## src/rtl/dcache_controller.sv

```systemverilog
// dcache_controller
//   Direct-mapped, write-back, write-allocate data cache between the CPU byte
//   load/store path and a 32-bit-block data memory. Hits are served with a
//   one-cycle stall and no memory traffic; misses stall the CPU through
//   busywait while a dirty victim is written back and the block is fetched.
//
// Ports
//   clock, reset          system clock, asynchronous active-high reset
//   read, write           CPU request (held until busywait low; both = write)
//   address, writedata    CPU byte address {tag, index, offset} and store data
//   readdata, busywait    CPU load data and stall
//   mem_read, mem_write   block fetch / write-back request (never both high)
//   mem_address           block address {tag, index}
//   mem_writedata         victim block, byte 0 in [7:0]
//   mem_readdata          fetched block
//   mem_busywait          memory busy; a request completes when it drops
//   hit_count, miss_count saturating request counters (DCACHE_STATS_EN only)
//
// Optional feature macro: DCACHE_STATS_EN

module dcache_controller #(
    parameter int unsigned INDEX_BITS  = 3,
    parameter int unsigned BLOCK_BYTES = 4
) (
    input  logic        clock,
    input  logic        reset,
    input  logic        read,
    input  logic        write,
    input  logic [7:0]  address,
    input  logic [7:0]  writedata,
    output logic [7:0]  readdata,
    output logic        busywait,
    output logic        mem_read,
    output logic        mem_write,
    output logic [5:0]  mem_address,
    output logic [31:0] mem_writedata,
    input  logic [31:0] mem_readdata,
    input  logic        mem_busywait
`ifdef DCACHE_STATS_EN
    ,
    output logic [15:0] hit_count,
    output logic [15:0] miss_count
`endif
);

    localparam int unsigned OFFSET_BITS = $clog2(BLOCK_BYTES);
    localparam int unsigned TAG_BITS    = 6 - INDEX_BITS;
    localparam int unsigned NUM_BLOCKS  = 1 << INDEX_BITS;

    typedef enum logic [1:0] {StIdle, StWriteBack, StFetch, StUpdate} state_t;

    state_t r_state, w_next_state;

    logic [31:0]         r_data  [NUM_BLOCKS];
    logic [TAG_BITS-1:0] r_tag   [NUM_BLOCKS];
    logic [NUM_BLOCKS-1:0] r_valid, r_dirty;

    logic r_mem_seen;   // memory has raised busywait during this dwell
    logic r_hit_done;   // hit serviced last cycle; busywait held low for one cycle

    logic [INDEX_BITS-1:0]  w_index;
    logic [TAG_BITS-1:0]    w_tag;
    logic [OFFSET_BITS-1:0] w_offset;
    logic                   w_req, w_hit, w_hit_service, w_miss_start;

    assign w_index  = address[OFFSET_BITS +: INDEX_BITS];
    assign w_tag    = address[7 -: TAG_BITS];
    assign w_offset = address[OFFSET_BITS-1:0];
    assign w_req    = read | write;
    assign w_hit    = r_valid[w_index] && (r_tag[w_index] == w_tag);

    assign w_hit_service = (r_state == StIdle) && w_req && w_hit && !r_hit_done;
    assign w_miss_start  = (r_state == StIdle) && w_req && !w_hit;

    // busywait/readdata are combinational on the CPU request, so they are
    // forced low while reset is asserted even if the CPU still holds a request.
    assign busywait = !reset && ((r_state != StIdle) || (w_req && !r_hit_done));
    assign readdata = (!reset && read && !write && w_hit)
                      ? r_data[w_index][{w_offset, 3'b000} +: 8] : 8'h00;

    always_comb begin
        w_next_state  = r_state;
        mem_read      = 1'b0;
        mem_write     = 1'b0;
        mem_address   = 6'h00;
        mem_writedata = 32'h0;
        unique case (r_state)
            StIdle: begin
                if (w_miss_start) begin
                    w_next_state = (r_valid[w_index] && r_dirty[w_index])
                                   ? StWriteBack : StFetch;
                end
            end
            StWriteBack: begin
                mem_write     = 1'b1;
                mem_address   = {r_tag[w_index], w_index};
                mem_writedata = r_data[w_index];
                if (r_mem_seen && !mem_busywait) w_next_state = StFetch;
            end
            StFetch: begin
                mem_read    = 1'b1;
                mem_address = {w_tag, w_index};
                if (r_mem_seen && !mem_busywait) w_next_state = StUpdate;
            end
            StUpdate: begin
                w_next_state = StIdle;
            end
            default: begin
                w_next_state = StIdle;
            end
        endcase
    end

    always_ff @(posedge clock or posedge reset) begin
        if (reset) begin
            r_state    <= StIdle;
            r_mem_seen <= 1'b0;
            r_hit_done <= 1'b0;
        end else begin
            r_state    <= w_next_state;
            r_hit_done <= w_hit_service;
            if (w_next_state != r_state) begin
                r_mem_seen <= 1'b0;
            end else if (mem_busywait && (r_state == StWriteBack || r_state == StFetch)) begin
                r_mem_seen <= 1'b1;
            end
        end
    end

    always_ff @(posedge clock or posedge reset) begin
        if (reset) begin
            r_valid <= '0;
            r_dirty <= '0;
        end else if (r_state == StUpdate) begin
            r_valid[w_index] <= 1'b1;
            r_dirty[w_index] <= 1'b0;
        end else if (w_hit_service && write) begin
            r_dirty[w_index] <= 1'b1;
        end
    end

    // Block data and tags need no reset; valid qualifies them.
    always_ff @(posedge clock) begin
        if (r_state == StUpdate) begin
            r_data[w_index] <= mem_readdata;
            r_tag[w_index]  <= w_tag;
        end else if (w_hit_service && write) begin
            r_data[w_index][{w_offset, 3'b000} +: 8] <= writedata;
        end
    end

`ifdef DCACHE_STATS_EN
    logic r_missed;   // current request already counted as a miss

    always_ff @(posedge clock or posedge reset) begin
        if (reset) begin
            r_missed   <= 1'b0;
            hit_count  <= 16'h0;
            miss_count <= 16'h0;
        end else begin
            if (w_miss_start) begin
                r_missed <= 1'b1;
                if (miss_count != 16'hFFFF) miss_count <= miss_count + 16'h1;
            end else if (w_hit_service) begin
                r_missed <= 1'b0;
                if (!r_missed && hit_count != 16'hFFFF) hit_count <= hit_count + 16'h1;
            end
        end
    end
`endif

endmodule
```

## config.mk

```make
export PLATFORM = asap7
export DESIGN_NAME = dcache_controller
export DESIGN_NICKNAME = d
export VERILOG_FILES = /design/src/rtl/dcache_controller.sv
export SDC_FILE = /design/constraint.sdc
export NUM_CORES = 1
export LEC_CHECK = 0
export ABC_AREA = 0
export BUFFER_PORTS_ARGS = -buffer_cell BUFx2_ASAP7_75t_R
export CAP_MARGIN = 5
export CORE_UTILIZATION = 50
export CORNER = WC
export DETAILED_ROUTE_END_ITERATION = 8
export PLACE_DENSITY = 0.68
export SLEW_MARGIN = 0
export SYNTH_ARGS = -nofsm -noshare
export SYNTH_HDL_FRONTEND = slang
export SYNTH_SLANG_ARGS = --single-unit
```

## constraint.sdc

```tcl
# times in ps, capacitances in fF
create_clock -name clock -period 1050 [get_ports clock]
set_clock_uncertainty 20 [all_clocks]
set_input_delay 105 -clock clock [delete_from_list [all_inputs] [get_ports clock]]
set_output_delay 105 -clock clock [all_outputs]
set_load 0.5 [all_outputs]
```

==> results of run 1 <==
[cell families after synthesis]
group	Yosys count	synth area share, %
AO/OA/AOI/OAI	745	30.9
buffers and inverters	364	8.32
flip-flops	300	30.3
other	1	0.0148
AND/OR/NAND/NOR	806	30.5
[metrics by stage]
stage / util (%) / power [uW] / setup WS (ps) / hold slack (ps) / instances
after floorplan: - / 676 / 354 / 56.8 / 2235
after global placement: 50.4 / 706 / 176 / 60.5 / 2304
after detailed placement: 50.4 / 710 / 166 / 59.8 / 2304
after CTS: 51.6 / 907 / 166 / 11.0 / 2337
after global routing: 51.6 / 933 / 139 / 9.91 / 2337
final: 51.6 / 914 / 142 / 14.7 / 2337
[placed cells by master (no fill, tap or decap), types with 16 or more instances in the layout]
| cell type | synthesis | routed |
|---|---|---|
| BUFx16f_ASAP7_75t_R | 0 | 16 |
| BUFx2_ASAP7_75t_R | 245 | 135 |
| AO32x1_ASAP7_75t_R | 261 | 261 |
| AND2x2_ASAP7_75t_R | 201 | 201 |
| OA21x2_ASAP7_75t_R | 28 | 28 |
| OAI22x1_ASAP7_75t_R | 82 | 82 |
| NOR3x1_ASAP7_75t_R | 257 | 257 |
| OA22x2_ASAP7_75t_R | 31 | 31 |
| NAND2x1_ASAP7_75t_R | 53 | 53 |
| OR3x1_ASAP7_75t_R | 102 | 102 |
| INVx1_ASAP7_75t_R | 92 | 92 |
| NOR2x1_ASAP7_75t_R | 113 | 113 |
| AND3x1_ASAP7_75t_R | 39 | 39 |
| DFFASRHQNx1_ASAP7_75t_R | 20 | 20 |
| AO21x1_ASAP7_75t_R | 21 | 21 |
| DFFHQNx1_ASAP7_75t_R | 280 | 280 |
| TIEHIx1_ASAP7_75t_R | 1 | 20 |
| OA211x2_ASAP7_75t_R | 273 | 273 |
[worst max-delay path, cell delays in order]
cell and delay [ps]:
BUFx2_ASAP7_75t_R 63, INVx1_ASAP7_75t_R 86, AND2x6_ASAP7_75t_R 85, AO33x2_ASAP7_75t_R 80, OR3x1_ASAP7_75t_R 97, AOI21x1_ASAP7_75t_R 48, AND5x2_ASAP7_75t_R 112, OA21x2_ASAP7_75t_R 60
BUFx2_ASAP7_75t_R 32
[cell type report]
class | instances | area, um^2
Clock buffer | 28 | 6.81
Clock inverter | 4 | 0.335
Fill cell | 2888 | 282
Inverter | 93 | 4.08
Multi-Input combinational cell | 1551 | 181
Sequential cell | 300 | 89.2
Tap cell | 178 | 5.19
Tie cell | 20 | 0.875
Timing Repair Buffer | 163 | 13.3
[final timing paths]
check | start | to | slack [ps] | cells past startpoint
min reg2reg | r_valid[2] | r_valid[2] | 63 | 1
max reg2reg | r_valid[7] | r_data[3][12] | 358 | 8
min in group asynchronous | reset | r_hit_done | 25 | 3
max | address[3] | readdata[4] | 142 | 9
min | address[5] | r_tag[5][0] | 15 | 2
max in group asynchronous | reset | r_valid[1] | 934 | 3
[state kept, by name, indices dropped and copies added, names as in the netlist]
name        flops
r_mem_seen      1
r_state         2
r_valid         8
r_hit_done      1
r_tag          24
r_data        256
r_dirty         8
[report_power, final]
part           internal (uW)  total [uW]  switching (uW)  leakage (uW)
clock                    106         206             100         0.149
sequential               322         349            25.6         0.779
combinational            158         359             199          2.63
[per-layer routing]
layer | routed length [um] | vias up
M2 | 2770 | 13168
M7 | 0 | -
M6 | 0 | 0
M1 | - | 8296
M4 | 1530 | 266
M3 | 4280 | 2628
M5 | 337 | 0
[repair_timing]
action / CTS / global route
gates resized for setup: 0 / 0
hold buffers: 1 / 0
setup buffers: 0 / 0
endpoints found under the hold margin: 1 / 0
==> results.txt, run 1 <==
For this run, global-route usage on M2 was measured as 33.7%. From synthesis to final layout, the design area changed by 2.04%. The logs give 1 for the synthesis warning total and 133 for the largest net degree at the start of global routing. The floorplan die area came out at 690 um^2.

For the critical path arrival, the log shows 783 ps. Sum of negative setup slack: 0 ps. The clock-pin slew reported for the worst setup and hold paths after clock tree synthesis came out at 25 ps.

For this run, design rule violations remaining after detail routing come to 0. The maximum buffer depth of the clock tree came out at 3. Cells with a size suffix above 1 make up 35.2% of the layout. Once layout is done, the placed cells without fillers occupy 301 um^2. The netlist uses 38 different library cells.

The share of synthesized area in the top cell type comes to 27.7%. The tools report the required time of the critical path as 925 ps. Static timing analysis puts the maximum clock frequency at 1100 MHz.

The combined area of all synthesized cells is 295 um^2, and the detail-routed via count per cell is 10.4. The run gives 811 as the number of violations reported at the end of detailed-routing iteration 0. For this configuration, the core starts out at a cell density of 50.6%. The count of state elements after synthesis was 300; the count of H-tree levels built during CTS was 1.

The run finished with clean final reports. After legalization and detailed placement, the total HPWL measured 5580 um. The area of the core region was 583 um^2. During I/O placement, the number of pins put on the boundary was 102. Along the worst path, the maximum fanout reaches 27. At the end of routability-driven placement, the weighted congestion stood at 0.586. Setup repair after global routing left no endpoint under its margin. Averaged over all synthesized cells, the footprint is 0.133 um^2. Worst slew slack as a fraction of its limit: 7.38%.

CTS saw 300 sinks. Number of max-cap violations: 0. Dividing the detail-routed wire length by the instance count gives 3.82 um. For the maximum ir drop on the vdd rail, the log shows 1.30 mV. The M4 global-route usage is 5.09%.

The repair_antennas step left the layout with diodes totalling 0. Global routing used 14.8% of the available tracks. TritonCTS built the clock tree. Ranked by total cell area, the synthesized netlist is headed by DFFHQNx1_ASAP7_75t_R 28%, NOR3x1_ASAP7_75t_R 14%, OA211x2_ASAP7_75t_R 11%.

Kind of start point of the critical path: an input port. The number of global-route vias before repair is 21361, and the standby leakage power is 3.56 uW. The final-report hold violation count was 0. Yosys instantiated no cell more often than DFFHQNx1_ASAP7_75t_R. Counting instances in the post-synthesis netlist gives the leading cell types as 280 x DFFHQNx1_ASAP7_75t_R, 273 x OA211x2_ASAP7_75t_R, 261 x AO32x1_ASAP7_75t_R, 257 x NOR3x1_ASAP7_75t_R, 245 x BUFx2_ASAP7_75t_R.

Final count of negative-setup-slack endpoints: 0. Summing over every cut layer, the via total after detailed routing is 24358. At the pin with the least slew margin, the transition time is 296 ps. Top cell type by total area after synthesis: DFFHQNx1_ASAP7_75t_R. The wire length of the first global-routing pass was 12900 um. STA classifies the critical path endpoint as an output pin.

The critical path class is input port to output pin. Global routing used 29.8% of the available M3 tracks. M2 is the most crowded layer. The first detailed-routing pass took 5 iterations. Count of final max-slew check failures: 0. The die is 26.3 um tall. In this run the worst hold path is classified as input port to flop. The tools report the standard-cell row count as 89. Dividing total power by cell area gives a power density of 3040 nW/um^2. During placement, the flow inserted port buffers numbering 101. The post-detailed-placement cell area came out at 293 um^2. The total length of routed wires was 8920 um. Post-route fraction of the period consumed by the critical path: 86.5%. Sequential elements use 30.3% of the synthesized area. The fraction of registers with async set/reset works out to 6.67%.

TritonCTS created 19 clock buffers. Clock latency of the later-clocked register in the worst-skew pair: 128 ps. Subtracting the final worst setup slack from the clock period gives 908 ps. The floorplan step set the die width to 26.3 um. The tools report the net count of the finished layout as 2201. The cell count after synthesis came out at 2216. After global routing the overflow that remains totals 0. The tools report the root buffer selected by CTS as BUFx8_ASAP7_75t_R. In this run the remaining antenna-violating nets after routing total 0.

The prevailing post-synth register cell is DFFHQNx1_ASAP7_75t_R.
Note: power is estimated with default switching activity, not from simulation.
==> run 2: changes to the inputs <==
--- a/constraint.sdc
+++ b/constraint.sdc
@@ -5,2 +5,2 @@
 set_output_delay 105 -clock clock [all_outputs]
-set_load 0.5 [all_outputs]
+set_load 2 [all_outputs]
==> run 2 against run 1 <==
Cell area about the same. Core utilization about the same. Non-clock buffer count decreased by 6. Largest power group unchanged. Combinational power about the same. Sequential power about the same. Critical path depth increased by 1.
==> results.txt, run 2 (same netlist as run 1, synthesis figures left out) <==
The flow ran to the end, and the final reports show no timing, DRC or antenna violations. In the layout the commonest cells are 280 x DFFHQNx1_ASAP7_75t_R, 273 x OA211x2_ASAP7_75t_R, 261 x AO32x1_ASAP7_75t_R. The largest individual stage delay along the critical path comes from the cell NAND2x1_ASAP7_75t_R. The initial core utilization is 50.6% (unchanged), and the wire length on M4 is 1380 um (-9.4%). The upper clock frequency limit is 1140 MHz (+3.3%), and the mean routed wirelength per cell is 3.75 um (-1.7%). The tools report the floorplan die area as 690 um^2 (unchanged).

The slew at the pin closest to its max-slew limit is 279 ps (-17.3 ps), and the wire length of the first global-routing pass is 12700 um (-1.9%). The number of detailed-routing iterations run before antenna repair is 4 (-1), and the combined flip-flop and latch cell area is 89.2 um^2 (unchanged). The last weighted congestion value of the routability-driven placer is 0.583 (-0.48%), and the number of flip-flops in the largest register is 256 (unchanged). The length of routed wiring on M2 was 2800 um (+0.97%); the final standard cell count with taps included and fillers excluded was 2331 (-0.26%). The tools report the root buffer selected by CTS as BUFx8_ASAP7_75t_R. The largest net degree at the start of global routing is 121 (-9.0%), and the height of the chip is 26.3 um (unchanged). Count of input and output buffers: 101 (unchanged). For the number of fillers in the final layout, the log shows 2883 (-0.17%).

Portion of total power attributed to the clock network: 22.9% (+0.3 points). The largest driver fanout on the critical path works out to 19 (-30%). Setup repair after global routing left no endpoint under its margin.

The CTS buffer count was 19 (unchanged). The vias after detailed routing came out at 24132 (-0.93%). More flip-flops sit in one register than any other, and that register is r_data. The tools report the number of global-route vias before repair as 20848 (-2.4%).

For the final-report hold violation count, the log shows 0 (unchanged). Clock latency of the later-clocked register in the worst-skew pair: 128 ps (about the same). The worst setup margin came out at 171 ps (+28.7 ps). In this run the critical register-to-register path is launched from r_tag[2][2].

In this run the worst hold path is classified as input port to flop. The net count of the finished layout was 2195 (-0.27%). The worst setup path is launched from an input port. The standard-cell row count came out at 89 (unchanged).

For the final global-route overflow total, the log shows 0 (unchanged). The critical path capture point type is an output pin. The tools report the amount of wire on M3 after detailed routing as 4280 um (-0.16%).

The design area came out at 301 um^2 (about the same). The placement-stage worst setup slack is 160 ps (-6.45 ps), and the total length of routed wires is 8740 um (-2.0%). The post-route fraction of the period consumed by the critical path is 83.7% (-2.7 points). The clock-pin slew reported for the worst setup and hold paths after clock tree synthesis was 24 ps (about the same).

The run gives 0 (unchanged) as the count of antenna-violating nets left after detailed routing. The tools report the cell internal power dissipation as 592 uW (+1.1%). Walking the worst path, the cells encountered are BUFx2, NOR2x1, NAND2x1, BUFx2, OA22x2, AND4x1, NAND2x1, OA211x2, OA21x2, BUFx2.

The fraction of layout cells with a size suffix above 1 is 35.1% (-0.18 points), and the die extent in x is 26.3 um (unchanged). The worst stage delay on the critical path works out to 119 ps (+7 ps). The total instance count after detailed placement is 2298 (-0.26%), and the detail-routed via count per cell is 10.4 (-0.67%). The tools report the maximum buffer depth of the clock tree as 3 (unchanged).

The final critical-path required period is 879 ps (-28.7 ps). The number of setup buffers added after CTS is 0 (unchanged), and the number of buffers inserted by hold repair at cts is 1 (unchanged). The number of violations reported at the end of detailed-routing iteration 0 is 705 (-13%). The power density of the placed cells came out at 3060 nW/um^2 (+0.74%). Required time of the critical path: 925 ps (about the same). The largest registers in the layout are r_data x256, r_tag x24. The detailed-placement wirelength estimate was 5470 um (-2.0%); the area taken by multi-input logic gates was 181 um^2 (unchanged).

For the fraction of power consumed by combinational cells, the log shows 39.3% (about the same). The most critical setup path has its startpoint at address[3]. The logs give 583 um^2 (unchanged) for the area of the core region and 0 (unchanged) for the final count of negative-setup-slack endpoints. For the post-detailed-placement cell area, the log shows 293 um^2 (-0.11%). The logs give 37.8% (-0.3 points) for the part of the power in registers and 51.6% (about the same) for the core occupancy in the finished layout. For the standby leakage power, the log shows 3.57 uW (+0.11%). TritonCTS built the clock tree. The tools report the number of max-cap violations as 0 (unchanged).

In this run the most critical hold path is launched from address[6]. The critical path class is input port to output pin. The maximum ir drop on the vdd rail came out at 1.45 mV (+11%).

For the count of final max-slew check failures, the log shows 0 (unchanged). The most numerous cell type found on the critical path is BUFx2_ASAP7_75t_R. The count of H-tree levels built during CTS was 1 (unchanged).

The total net switching power is 325 uW (about the same), and the area growth from synthesis to layout is 2.02% (about the same). For the count of pins on the block boundary, the log shows 102 (unchanged). Most common library cell in the layout ignoring fill and taps: DFFHQNx1_ASAP7_75t_R. For the worst reg-to-reg setup slack, the log shows 352 ps (-6 ps).

In this run the top signal layer used is M6. The post-cts sizing count was 0 (unchanged). The number of sinks on the clock net came out at 300 (unchanged).

The net switching fraction of the power was 35.3% (-0.23 points); the total DRC errors in the routed layout was 0 (unchanged). The overall track demand over capacity in global routing is 14.4% (-0.34 points). Worst slew slack as a fraction of its limit: 12.8% (+5.4 points). The critical path arrival was 754 ps (-29 ps); the sum of negative setup slack was 0 ps (unchanged). The tools report the diode insertion count for antenna repair as 0 (unchanged).
-- run 2: changes by cell type in the layout (fill, tap and decap cells not counted) --
cell / previous run / this run
BUFx10_ASAP7_75t_R: 2 / 5
BUFx3_ASAP7_75t_R: 10 / 11
INVx4_ASAP7_75t_R: 1 / 0
BUFx8_ASAP7_75t_R: 4 / 3
BUFx6f_ASAP7_75t_R: 11 / 8
BUFx2_ASAP7_75t_R: 135 / 123
BUFx5_ASAP7_75t_R: 10 / 17
-- run 2: area by class of cell --
| class | count | share of cell area [%] |
|---|---|---|
| Tie cell | 20 | 0.291 |
| Clock buffer | 29 | 2.39 |
| Inverter | 93 | 1.36 |
| Multi-Input combinational cell | 1551 | 60.2 |
| Tap cell | 178 | 1.73 |
| Sequential cell | 300 | 29.7 |
| Timing Repair Buffer | 157 | 4.30 |
| Clock inverter | 3 | 0.0824 |
-- run 2: metrics by stage --
step                hold WS, ps  power [uW]
finish                     16.0         921
CTS                        12.8         914
global route               12.8         940
global placement           60.8         708
detailed placement         60.8         712
floorplan                  56.8         679
-- run 2: worst max-delay path: cells and delay by family --
family	cells	cell delay, ps
AND/OR/NAND/NOR	4	280
AO/OA/AOI/OAI	3	154
buffers and inverters	3	203
-- run 2: path summary, 6_finish.rpt --
check / to / cells past startpoint
setup reg to reg: r_data[5][29] / 8
min in group asynchronous: r_state[1] / 3
setup / recovery: readdata[6] / 10
hold reg to reg: r_valid[7] / 1
hold / removal: r_tag[5][1] / 2
max in group asynchronous: r_dirty[4] / 3
-- run 2: metal layers --
layer | GRT usage, % | up-vias
M6 | 0 | 0
M2 | 33.4 | 13169
M4 | 4.47 | 243
M5 | 2.79 | 6
M3 | 29.5 | 2430
M7 | 0 | -
M1 | - | 8284
-- run 2: power by group through the flow --
stage	registers, uW	clock network, uW	logic [uW]
after detailed placement	356	0	355
after CTS	348	210	357
after global placement	356	0	352
final	348	211	362
after floorplan	353	0	326
after global routing	349	217	373
==> run 3: changes to the inputs <==
Clock period 1050 ps to 896 ps, I/O delays scaled along.
==> run 3 against run 2 <==
Register-to-register slack worse by 120 ps. Flip-flop and latch count is the same. Sequential power increased by 17%. Sequential share of layout area is 0.18 points lower. Cell area grew 0.61%. Clock power increased by 19%. Count of clock-buffer cells in the layout up 3. Hold slack lost 12 ps. Via count increased by 0.98%. Critical path type unchanged. Critical endpoint is now readdata[1]. Highest routed layer unchanged.
==> results.txt, run 3 (same netlist as run 1, synthesis figures left out) <==
The largest registers in the layout are r_data x256, r_tag x24. For the initial core utilization, the log shows 50.6% (unchanged). The logs give 699 uW (+18%) for the cell internal power dissipation and 89.2 um^2 (unchanged) for the combined flip-flop and latch cell area. Setup repair after global routing left no endpoint under its margin. The signal on the critical path passes through BUFx2, BUFx2, NOR2x1, AO21x1, AO32x1, OR3x1, AOI211x1, AND5x2, OA21x2, BUFx2. The tools report the number of detailed-routing iterations run before antenna repair as 4 (unchanged). The worst path in the final design needs a cycle of 818 ps, including I/O delays and setup. The worst setup margin is 78.0 ps (-92.7 ps), and the maximum ir drop on the vdd rail is 1.57 mV (+8.6%). CTS placed an instance of BUFx8_ASAP7_75t_R at the clock tree root. The run finished with clean final reports. The run gives 0 (unchanged) as the final count of negative-setup-slack endpoints.

The floorplan die area was 690 um^2 (unchanged); the largest net degree at the start of global routing was 82 (-32%). The maximum buffer depth of the clock tree is 3 (unchanged), and the slew at the pin closest to its max-slew limit is 302 ps (+23.1 ps). The detail-routed via count per cell is 10.4 (+0.25%), and the number of buffers inserted by hold repair at cts is 4 (+3). The count of input and output buffers is 101 (unchanged), and the required time of the critical path is 786 ps (-139 ps). Power density of the placed cells: 3590 nW/um^2 (+17%). The detailed-placement wirelength estimate is 5520 um (+1.0%), and the die extent in x is 26.3 um (unchanged). The run gives 0 (unchanged) as the number of max-cap violations. The final-report hold violation count is 0 (unchanged). The top cell types in the final layout, fill and taps aside, are 280 x DFFHQNx1_ASAP7_75t_R, 273 x OA211x2_ASAP7_75t_R, 261 x AO32x1_ASAP7_75t_R.

The cell class contributing the biggest share of worst-path delay is compound AO/OA/AOI/OAI gates. The tightest min-delay check is of the input port to flop type. The highest metal layer carrying signal wires in the routed design is M6. The post-route fraction of the period consumed by the critical path came out at 91.3%. The standard-cell row count is 89 (unchanged), and the clock-pin slew reported for the worst setup and hold paths after clock tree synthesis is 25 ps (about the same). The diode insertion count for antenna repair is 0 (unchanged).

Cell repeated most along the worst path: BUFx2_ASAP7_75t_R. The slowest stage of the critical path belongs to the cell AND5x2_ASAP7_75t_R. The last weighted congestion value of the routability-driven placer was 0.579 (-0.74%); the clock latency of the later-clocked register in the worst-skew pair was 130 ps (about the same). The total net switching power was 383 uW (+18%). The placement-stage worst setup slack was 75.3 ps (-84.5 ps); the vias after detailed routing was 24369 (+0.98%). The final global-route overflow total was 0 (unchanged).

The fraction of layout cells with a size suffix above 1 was 35.6% (+0.51 points); the length of routed wiring on M2 was 2940 um (+5.1%). The area of the core region came out at 583 um^2 (unchanged). The net switching fraction of the power came out at 35.3% (-0.048 points). The register containing the most flip-flops in the final layout was r_data.

The standby leakage power was 3.60 uW (+1.1%); the height of the chip was 26.3 um (unchanged). The count of antenna-violating nets left after detailed routing is 0 (unchanged), and the number of violations reported at the end of detailed-routing iteration 0 is 935 (+33%). The logs give 23.2% (+0.3 points) for the portion of total power attributed to the clock network and 0 (unchanged) for the post-cts sizing count. The run gives 37.5% (-0.3 points) as the part of the power in registers.

The mean routed wirelength per cell is 3.72 um (-0.70%). The number of fillers in the final layout is 2853 (-1.0%), and the overall track demand over capacity in global routing is 14.5% (+0.037 points). For the number of setup buffers added after CTS, the log shows 0 (unchanged). The critical path class is input port to output pin.

The largest driver fanout on the critical path was 19 (unchanged); the count of H-tree levels built during CTS was 1 (unchanged). The tools report the upper clock frequency limit as 1220 MHz. For the worst slew slack as a fraction of its limit, the log shows 5.56% (-7.2 points). The fraction of power consumed by combinational cells is 39.2% (about the same), and the worst hold-check slack is 4.27 ps (-11.8 ps). The wire length on M4 is 1320 um (-4.3%), and the total DRC errors in the routed layout is 0 (unchanged). The tools report the count of final max-slew check failures as 0 (unchanged).

TritonCTS built the clock tree. For the count of pins on the block boundary, the log shows 102 (unchanged). The worst stage delay on the critical path works out to 105 ps (-14 ps).

Leaving out fill and tap cells, the most frequent cell in the layout is DFFHQNx1_ASAP7_75t_R. The critical path arrival is 708 ps (-46 ps). The kind of start point of the critical path was an input port.

The buffer and inverter count on the worst path was 3 (unchanged). The worst setup path is captured at an output pin. The number of global-route vias before repair was 20866 (+0.086%); the net count of the finished layout was 2211 (+0.73%). The number of sinks on the clock net was 300 (unchanged).

The logs give 181 um^2 (unchanged) for the area taken by multi-input logic gates and 4260 um (-0.28%) for the amount of wire on M3 after detailed routing. The number of flip-flops in the largest register is 256 (unchanged). For the sum of negative setup slack, the log shows 0 ps (unchanged). Area growth from synthesis to layout: 2.64%.

The CTS buffer count was 19 (unchanged); the total length of routed wires was 8750 um (about the same). The wire length of the first global-routing pass was 12800 um (+0.57%).
-- run 3: final timing paths --
check / startpoint / end / slack [ps] / depth (start not counted)
hold reg to reg: r_valid[1] / r_valid[1] / 60 / 1
setup / recovery: address[2] / readdata[1] / 78 / 10
hold / removal: address[7] / r_tag[6][2] / 4 / 2
max in group asynchronous: reset / r_valid[2] / 800 / 3
min in group asynchronous: reset / r_hit_done / 7 / 3
setup reg to reg: r_tag[2][2] / r_data[5][4] / 228 / 8
-- run 3: per-stage QoR --
stage	utilization [%]	std cells	area, um^2	total power, uW
6_report	51.9	2348	302	1090
5_1_grt	51.9	2348	302	1110
4_1_cts	51.9	2347	302	1080
3_5_place_dp	50.5	2310	294	835
3_3_place_gp	50.5	2310	294	830
2_1_floorplan	-	2235	296	795
-- run 3: power by group through the flow --
| stage | Combinational [uW] | Clock [uW] | Sequential [uW] |
|---|---|---|---|
| after floorplan | 381 | 0 | 413 |
| after global placement | 414 | 0 | 416 |
| after detailed placement | 417 | 0 | 417 |
| after CTS | 420 | 251 | 407 |
| after global routing | 439 | 260 | 409 |
| final | 426 | 252 | 407 |
-- run 3: cell type report --
type | instances | area share [%]
inverters | 93 | 1.35
multi-input cells | 1551 | 59.8
repair buffers | 173 | 4.80
clock buffers | 32 | 2.49
flip-flops and latches | 300 | 29.5
tie cells | 20 | 0.289
clock inverters | 1 | 0.0482
well taps | 178 | 1.72
-- run 3: worst reg2reg max path, delay by kind of cell (launching register included) --
kind / cells / stage delay [ps]
flip-flops: 1 / 89
AO/OA/AOI/OAI: 4 / 296
buffers and inverters: 1 / 100
AND/OR/NAND/NOR: 3 / 135
-- run 3: routing by layer --
metal	GRT usage [%]	vias to the layer above
M1	-	8317
M2	33.7	13471
M3	29.5	2372
M4	5.02	207
M5	2.07	2
M6	0	0
M7	0	-
